==> src/rtl/event_decoder_if.sv <==
// Bundle of the event input stream and the decoded-event output stream of event_decoder.
// The master modport drives the input words and evt_ready_i; the slave modport is the decoder.
interface event_decoder_if #(
    parameter int ROW_ADD = 3,
    parameter int COL_ADD = 3,
    parameter int TS_W    = 8,
    parameter int EPOCH_W = 8
);
    localparam int WIDTH = ROW_ADD + COL_ADD + TS_W + 1;

    // Input side has no backpressure: a word is taken on every edge where valid_i=1.
    // Output side is valid/ready: the head transfers on an edge where evt_valid_o=1 and
    // evt_ready_i=1; the head stays stable while evt_valid_o=1 and evt_ready_i=0.
    logic                     valid_i;
    logic [WIDTH-1:0]         data_i;
    logic                     evt_ready_i;
    logic                     evt_valid_o;
    logic [ROW_ADD-1:0]       x_o;
    logic [COL_ADD-1:0]       y_o;
    logic [EPOCH_W+TS_W-1:0]  ts_o;
    logic                     pol_o;
    logic                     overflow_o;
    logic [7:0]               drop_cnt_o;
    logic [15:0]              on_cnt_o;
    logic [15:0]              off_cnt_o;

    modport master (
        output valid_i, data_i, evt_ready_i,
        input  evt_valid_o, x_o, y_o, ts_o, pol_o, overflow_o, drop_cnt_o, on_cnt_o, off_cnt_o
    );

    modport slave (
        input  valid_i, data_i, evt_ready_i,
        output evt_valid_o, x_o, y_o, ts_o, pol_o, overflow_o, drop_cnt_o, on_cnt_o, off_cnt_o
    );
endinterface

==> src/rtl/event_decoder.sv <==
// Event word decoder: capture, split, extend timestamp with a local epoch, buffer in a FIFO.
// Optional macro EVT_DEDUP_EN drops a decoded word identical to the previously enqueued one.
module event_decoder #(
    parameter int ROW_ADD = 3,
    parameter int COL_ADD = 3,
    parameter int TS_W    = 8,
    parameter int EPOCH_W = 8,
    parameter int DEPTH   = 4
) (
    input logic           clk_i,
    input logic           reset_i,
    event_decoder_if.slave bus
);
    localparam int WIDTH   = ROW_ADD + COL_ADD + TS_W + 1;
    localparam int ENTRY_W = ROW_ADD + COL_ADD + EPOCH_W + TS_W + 1;
    localparam int AW      = $clog2(DEPTH);

    logic               dec_valid;
    logic [WIDTH-1:0]   dec_word;
    logic [ROW_ADD-1:0] dec_row;
    logic [COL_ADD-1:0] dec_col;
    logic [TS_W-1:0]    dec_ts;
    logic               dec_pol;

    logic [TS_W-1:0]    last_ts;
    logic [EPOCH_W-1:0] epoch;
    logic [EPOCH_W-1:0] next_epoch;

    logic [ENTRY_W-1:0] mem [DEPTH];
    logic [AW:0]        wr_ptr;
    logic [AW:0]        rd_ptr;
    logic [ENTRY_W-1:0] head;
    logic               empty;
    logic               full;

    logic               dup;
    logic               push_req;
    logic               push_ok;
    logic               drop;
    logic               pop;

    logic               overflow;
    logic [7:0]         drop_cnt;
    logic [15:0]        on_cnt;
    logic [15:0]        off_cnt;

    always_ff @(posedge clk_i or posedge reset_i) begin
        if (reset_i) begin
            dec_valid <= 1'b0;
            dec_word  <= '0;
        end else begin
            dec_valid <= bus.valid_i;
            if (bus.valid_i)
                dec_word <= bus.data_i;
        end
    end

    assign dec_row = dec_word[WIDTH-1 -: ROW_ADD];
    assign dec_col = dec_word[WIDTH-1-ROW_ADD -: COL_ADD];
    assign dec_ts  = dec_word[TS_W:1];
    assign dec_pol = dec_word[0];

    // A timestamp going backwards means the sender's counter wrapped.
    assign next_epoch = epoch + EPOCH_W'(dec_ts < last_ts);

`ifdef EVT_DEDUP_EN
    logic             last_valid;
    logic [WIDTH-1:0] last_word;

    always_ff @(posedge clk_i or posedge reset_i) begin
        if (reset_i) begin
            last_valid <= 1'b0;
            last_word  <= '0;
        end else if (push_ok) begin
            last_valid <= 1'b1;
            last_word  <= dec_word;
        end
    end

    assign dup = last_valid && (last_word == dec_word);
`else
    assign dup = 1'b0;
`endif

    assign empty    = (wr_ptr == rd_ptr);
    assign full     = (wr_ptr[AW] != rd_ptr[AW]) && (wr_ptr[AW-1:0] == rd_ptr[AW-1:0]);
    assign pop      = !empty && bus.evt_ready_i;
    assign push_req = dec_valid && !dup;
    // A pop on the same edge frees the slot, so a full FIFO still accepts.
    assign push_ok  = push_req && (!full || pop);
    assign drop     = push_req && full && !pop;

    always_ff @(posedge clk_i) begin
        if (push_ok)
            mem[wr_ptr[AW-1:0]] <= {dec_row, dec_col, next_epoch, dec_ts, dec_pol};
    end

    always_ff @(posedge clk_i or posedge reset_i) begin
        if (reset_i) begin
            wr_ptr   <= '0;
            rd_ptr   <= '0;
            last_ts  <= '0;
            epoch    <= '0;
            overflow <= 1'b0;
            drop_cnt <= '0;
            on_cnt   <= '0;
            off_cnt  <= '0;
        end else begin
            if (pop)
                rd_ptr <= rd_ptr + 1'b1;
            if (push_ok) begin
                wr_ptr  <= wr_ptr + 1'b1;
                last_ts <= dec_ts;
                epoch   <= next_epoch;
                if (dec_pol)
                    on_cnt <= on_cnt + 16'd1;
                else
                    off_cnt <= off_cnt + 16'd1;
            end
            if (drop) begin
                overflow <= 1'b1;
                if (drop_cnt != 8'hFF)
                    drop_cnt <= drop_cnt + 8'd1;
            end
        end
    end

    assign head = mem[rd_ptr[AW-1:0]];

    assign bus.evt_valid_o = !empty;
    assign bus.x_o         = empty ? '0 : head[ENTRY_W-1 -: ROW_ADD];
    assign bus.y_o         = empty ? '0 : head[ENTRY_W-1-ROW_ADD -: COL_ADD];
    assign bus.ts_o        = empty ? '0 : head[EPOCH_W+TS_W:1];
    assign bus.pol_o       = empty ? 1'b0 : head[0];
    assign bus.overflow_o  = overflow;
    assign bus.drop_cnt_o  = drop_cnt;
    assign bus.on_cnt_o    = on_cnt;
    assign bus.off_cnt_o   = off_cnt;
endmodule

==> src/flat_wrapper.sv <==
// flat-port wrapper written by rule: the top's interface ports become plain ports
module event_decoder_flat 
#(
    parameter int ROW_ADD = 3,
    parameter int COL_ADD = 3,
    parameter int TS_W    = 8,
    parameter int EPOCH_W = 8,
    parameter int DEPTH   = 4
)
  (clk_i, reset_i, bus_valid_i, bus_data_i, bus_evt_ready_i, bus_evt_valid_o, bus_x_o, bus_y_o, bus_ts_o, bus_pol_o, bus_overflow_o, bus_drop_cnt_o, bus_on_cnt_o, bus_off_cnt_o);
  event_decoder_if #(.ROW_ADD(ROW_ADD), .COL_ADD(COL_ADD), .TS_W(TS_W), .EPOCH_W(EPOCH_W)) bus_i ();
  input logic clk_i;
  input logic reset_i;
  input wire logic [$bits(bus_i.valid_i)-1:0] bus_valid_i;
  input wire logic [$bits(bus_i.data_i)-1:0] bus_data_i;
  input wire logic [$bits(bus_i.evt_ready_i)-1:0] bus_evt_ready_i;
  output wire logic [$bits(bus_i.evt_valid_o)-1:0] bus_evt_valid_o;
  output wire logic [$bits(bus_i.x_o)-1:0] bus_x_o;
  output wire logic [$bits(bus_i.y_o)-1:0] bus_y_o;
  output wire logic [$bits(bus_i.ts_o)-1:0] bus_ts_o;
  output wire logic [$bits(bus_i.pol_o)-1:0] bus_pol_o;
  output wire logic [$bits(bus_i.overflow_o)-1:0] bus_overflow_o;
  output wire logic [$bits(bus_i.drop_cnt_o)-1:0] bus_drop_cnt_o;
  output wire logic [$bits(bus_i.on_cnt_o)-1:0] bus_on_cnt_o;
  output wire logic [$bits(bus_i.off_cnt_o)-1:0] bus_off_cnt_o;
  assign bus_i.valid_i = bus_valid_i;
  assign bus_i.data_i = bus_data_i;
  assign bus_i.evt_ready_i = bus_evt_ready_i;
  assign bus_evt_valid_o = bus_i.evt_valid_o;
  assign bus_x_o = bus_i.x_o;
  assign bus_y_o = bus_i.y_o;
  assign bus_ts_o = bus_i.ts_o;
  assign bus_pol_o = bus_i.pol_o;
  assign bus_overflow_o = bus_i.overflow_o;
  assign bus_drop_cnt_o = bus_i.drop_cnt_o;
  assign bus_on_cnt_o = bus_i.on_cnt_o;
  assign bus_off_cnt_o = bus_i.off_cnt_o;
  event_decoder #(.ROW_ADD(ROW_ADD), .COL_ADD(COL_ADD), .TS_W(TS_W), .EPOCH_W(EPOCH_W), .DEPTH(DEPTH)) u_core (.clk_i(clk_i), .reset_i(reset_i), .bus(bus_i));
endmodule
==> config.mk <==
export PLATFORM = ihp-sg13g2
export DESIGN_NAME = event_decoder_flat
export DESIGN_NICKNAME = d
export VERILOG_FILES = /design/src/rtl/event_decoder_if.sv /design/src/rtl/event_decoder.sv /design/src/flat_wrapper.sv
export SDC_FILE = /design/constraint.sdc
export NUM_CORES = 1
export LEC_CHECK = 0
export ABC_CLOCK_PERIOD_IN_PS = 2050
export BUFFER_PORTS_ARGS = -buffer_cell sg13g2_buf_2
export CAP_MARGIN = 5
export CORE_MARGIN = 35
export CORE_UTILIZATION = 58
export CTS_BUF_LIST = sg13g2_buf_8 sg13g2_buf_16
export DETAILED_ROUTE_END_ITERATION = 8
export PLACE_DENSITY = 0.81
export SLEW_MARGIN = 15
export SYNTH_ARGS = -nofsm -noshare
export SYNTH_HDL_FRONTEND = slang
export SYNTH_SLANG_ARGS = --single-unit
==> constraint.sdc <==
create_clock -name clk_i -period 2.05 [get_ports clk_i]
set_input_delay 0.205 -clock clk_i [delete_from_list [all_inputs] [get_ports clk_i]]
set_output_delay 0.205 -clock clk_i [all_outputs]
set_load 0.02 [all_outputs]
==> impl_metrics.ini <==
[power_and_ir_drop]
peakVddDrop_mv = 13.3
p_leak_nw = 548
clock_power_share = 0.248
seq_power_share = 0.485
p_sw_mw = 3.34
pwr_density_cell_nw_per_um2 = 799
power_frac_comb = 0.267
sw_frac_of_total = 0.244
cellInternalPower_mw = 10.4

[synth]
synth_ff_type = dfrbpq_1
netlist-cell-type-count = 36
yosysSeqAreaShare = 0.591
syn-cell-area_sq_um = 14200
yosysWarnings = 1
synth_xor_area_frac = 0.0645
synth_seq_cells = 171
synth_simple_gate_area_frac = 0.0950
syn_area_per_cell_sq_um = 24.4
muxShareOfSynthArea = 0.189
syn_inst = 582
synth_comb_area_leader = multiplexers
yosysTopAreaCell = dfrbpq_1
yosysTopAreaCellShare = 0.591
synth-compound-area-share = 0.0206
synthTopCellsByCount = 171 x dfrbpq_1, 99 x mux2_1, 44 x xnor2_1, 38 x nand2_1, 26 x o21ai_1
synth.most_common_cell = dfrbpq_1
synth_area_leaders = dfrbpq_1 59%, mux2_1 13%, mux4_1 6.2%

[layout]
num_antenna_cells = 0
fill_cells = 939
fin_util = 0.727
regArea_sq_um = 8380
multiInputGateArea_sq_um = 5230
nets = 844
drive_above_1_share = 0.173
syn_to_final_growth_pct = 20.9
final_cell_count_no_fill = 834
final_area_sq_um = 17100

[global_route]
top_usage_layer = Metal2
grt_use_total = 0.0655
grt_util_metal2 = 0.173
grt_max_degree = 17
grt_pass1_vias = 5367
grt_pass1_wl_mm = 38.7
use_metal3 = 0.0971
antenna_found_initial = 0
use_metal4 = 0
grt-ovfl-total = 0

[critical_path]
cp-end-kind = output pin
critical-path-slowest-cell = buf_1
cp.required_ns = 1.85
cpPeakStageDelay_ns = 0.40
critical_path_class = reg2out
cpLargestDelayFamily = buffers and inverters
path_common_cell = buf_1
startpoint_type = flop
critical_path_arrival_ns = 1.71
cp_cell_sequence = buf_1 -> buf_1 -> mux4_1 -> and2_1 -> buf_2
crit_path_max_fanout = 8
cp_num_buf_inv = 3

[route]
wl_metal3_mm = 10.1
dr.pass1.iters = 4
via_per_inst = 5.95
wl_per_cell_um = 30.3
ant_nets = 0
drc = 0
drt-metal2-wl_mm = 14.6
routed_wl_mm = 25.2
vias = 4965
drt_iter0_drc = 249
metal4_length_um = 615

[timing]
post-route-period-util = 0.935
timing.hold.ws_ns = 0.0272
slew_viol_final = 0
worst_slew_margin_rel = 0.823
rsz0062_at_grt = no
min_period_ns = 1.92
hold_viol = 0
fin_worst_skew_ns = 0.00666
drv_fanout = 1
fmax_mhz = 522
tightest_slew_ns = 0.445
setup_viol = 0
tns_ns = 0

[placed_design]
place_area_sq_um = 15500
portBuffers = 83
dp_hpwl_mm = 18.9
placed_cells = 768
globalplace.congestion = 0.517

[clock_tree]
cts_sinks = 171
cts-root-buf = buf_8
clock_latency_ns = 0.37
clkTransAtPathRegs_ns = 0.03
cts_tree = built
htreeDepth = 5
cts.path.max_buffers = 3
numCtsBuffers = 49

[die]
die_w_um = 226
initial_core_util = 0.601
io_pins = 84
core_area_sq_um = 23600
core.rowCount = 40
die_y_um = 226
n_tap_cell = 0
dieArea_sq_um = 51200

[run_status]
violations = max-fanout violations
status = finished with violations

[job]
drv_cap = 0

[worst_hold_path]
hp-class = in2reg
-- final timing paths --
| kind | from | slack, ns | cells after the start | to |
|---|---|---|---|---|
| setup / recovery | u_core.rd_ptr[0] | 0.13 | 5 | bus_y_o[2] |
| min in group asynchronous | reset_i | 0.24 | 3 | u_core.bus.off_cnt_o[14] |
| max in group asynchronous | reset_i | 1.42 | 4 | u_core.bus.on_cnt_o[3] |
| hold reg to reg | u_core.mem[1][5] | 0.29 | 2 | u_core.mem[1][5] |
| hold / removal | bus_data_i[3] | 0.03 | 2 | u_core.dec_word[3] |
| setup reg to reg | u_core.rd_ptr[1] | 0.28 | 6 | u_core.mem[3][20] |
-- power by group through the flow --
stage,combinational [mW],clock (mW),sequential [mW]
2_1_floorplan,2.69,0,6.56
3_3_place_gp,3.61,0,6.63
3_5_place_dp,3.69,0,6.68
4_1_cts,3.73,3.43,6.65
5_1_grt,3.95,3.59,6.74
6_report,3.65,3.40,6.64
-- final cells by class --
class,count,area share
flip-flops and latches,171,0.489
repair buffers,140,0.0729
clock buffers,49,0.0878
clock inverters,11,0.00349
tie cells,92,0.0390
inverters,10,0.00318
multi-input cells,361,0.305
-- cells in the final DEF (no fill, tap or decap) --
cell	n
inv_1	21
nand2b_1	6
or4_2	1
nor3_2	2
buf_2	86
mux4_1	23
buf_8	34
a221oi_1	1
nand4_1	9
and4_1	3
nor2b_1	6
nor4_1	5
buf_1	46
or2_1	1
mux2_1	99
xnor2_1	44
buf_4	1
nor4_2	2
nand2_2	1
o21ai_1	26
and2_1	24
a22oi_1	1
nor2_1	10
and3_1	4
tiehi	92
nor3_1	13
nand3b_1	2
or3_1	1
buf_16	16
nor2_2	1
a21oi_1	2
nand3_1	16
a21o_1	1
xor2_1	19
dfrbpq_1	171
dlygate4sd3_1	6
nand2_1	38
-- cells by family (layout without fill, tap and decap cells) --
family          count (synthesis)  after routing
simple gates                  145            145
buf+inv                        49            210
xor+xnor                       63             63
other cells                     1             92
flops                         171            171
mux                           122            122
compound gates                 31             31
-- metrics by stage --
stage / power [mW] / worst slack (ns)
after global routing: 14.3 / 0.00275
final: 13.7 / 0.133
after CTS: 13.8 / 0.0394
after detailed placement: 10.4 / 0.352
after global placement: 10.2 / 0.416
after floorplan: 9.25 / 0.266
-- metal layers --
metal   vias to the layer above  share of wire
Metal1                     2609              -
Metal2                     2276           0.58
Metal3                       80           0.40
Metal4                        0          0.024
Metal5                        -              0
-- registers in the layout (all words and copies together), names as in the netlist --
| signal | flops |
|---|---|
| u_core.rd_ptr | 3 |
| u_core.bus.overflow_o | 1 |
| u_core.bus.off_cnt_o | 16 |
| u_core.dec_word | 15 |
| u_core.epoch | 8 |
| u_core.last_ts | 8 |
| u_core.wr_ptr | 3 |
| u_core.mem | 92 |
| u_core.bus.drop_cnt_o | 8 |
| u_core.dec_valid | 1 |
| u_core.bus.on_cnt_o | 16 |
-- what timing repair did --
item | CTS | global route
gates resized for setup | 0 | 1
endpoints found under the hold margin | 2 | 4
hold buffers | 2 | 4
setup buffers | 0 | 0
setup endpoints to repair | 0 | 2
Power figures use the tool's default switching activity.
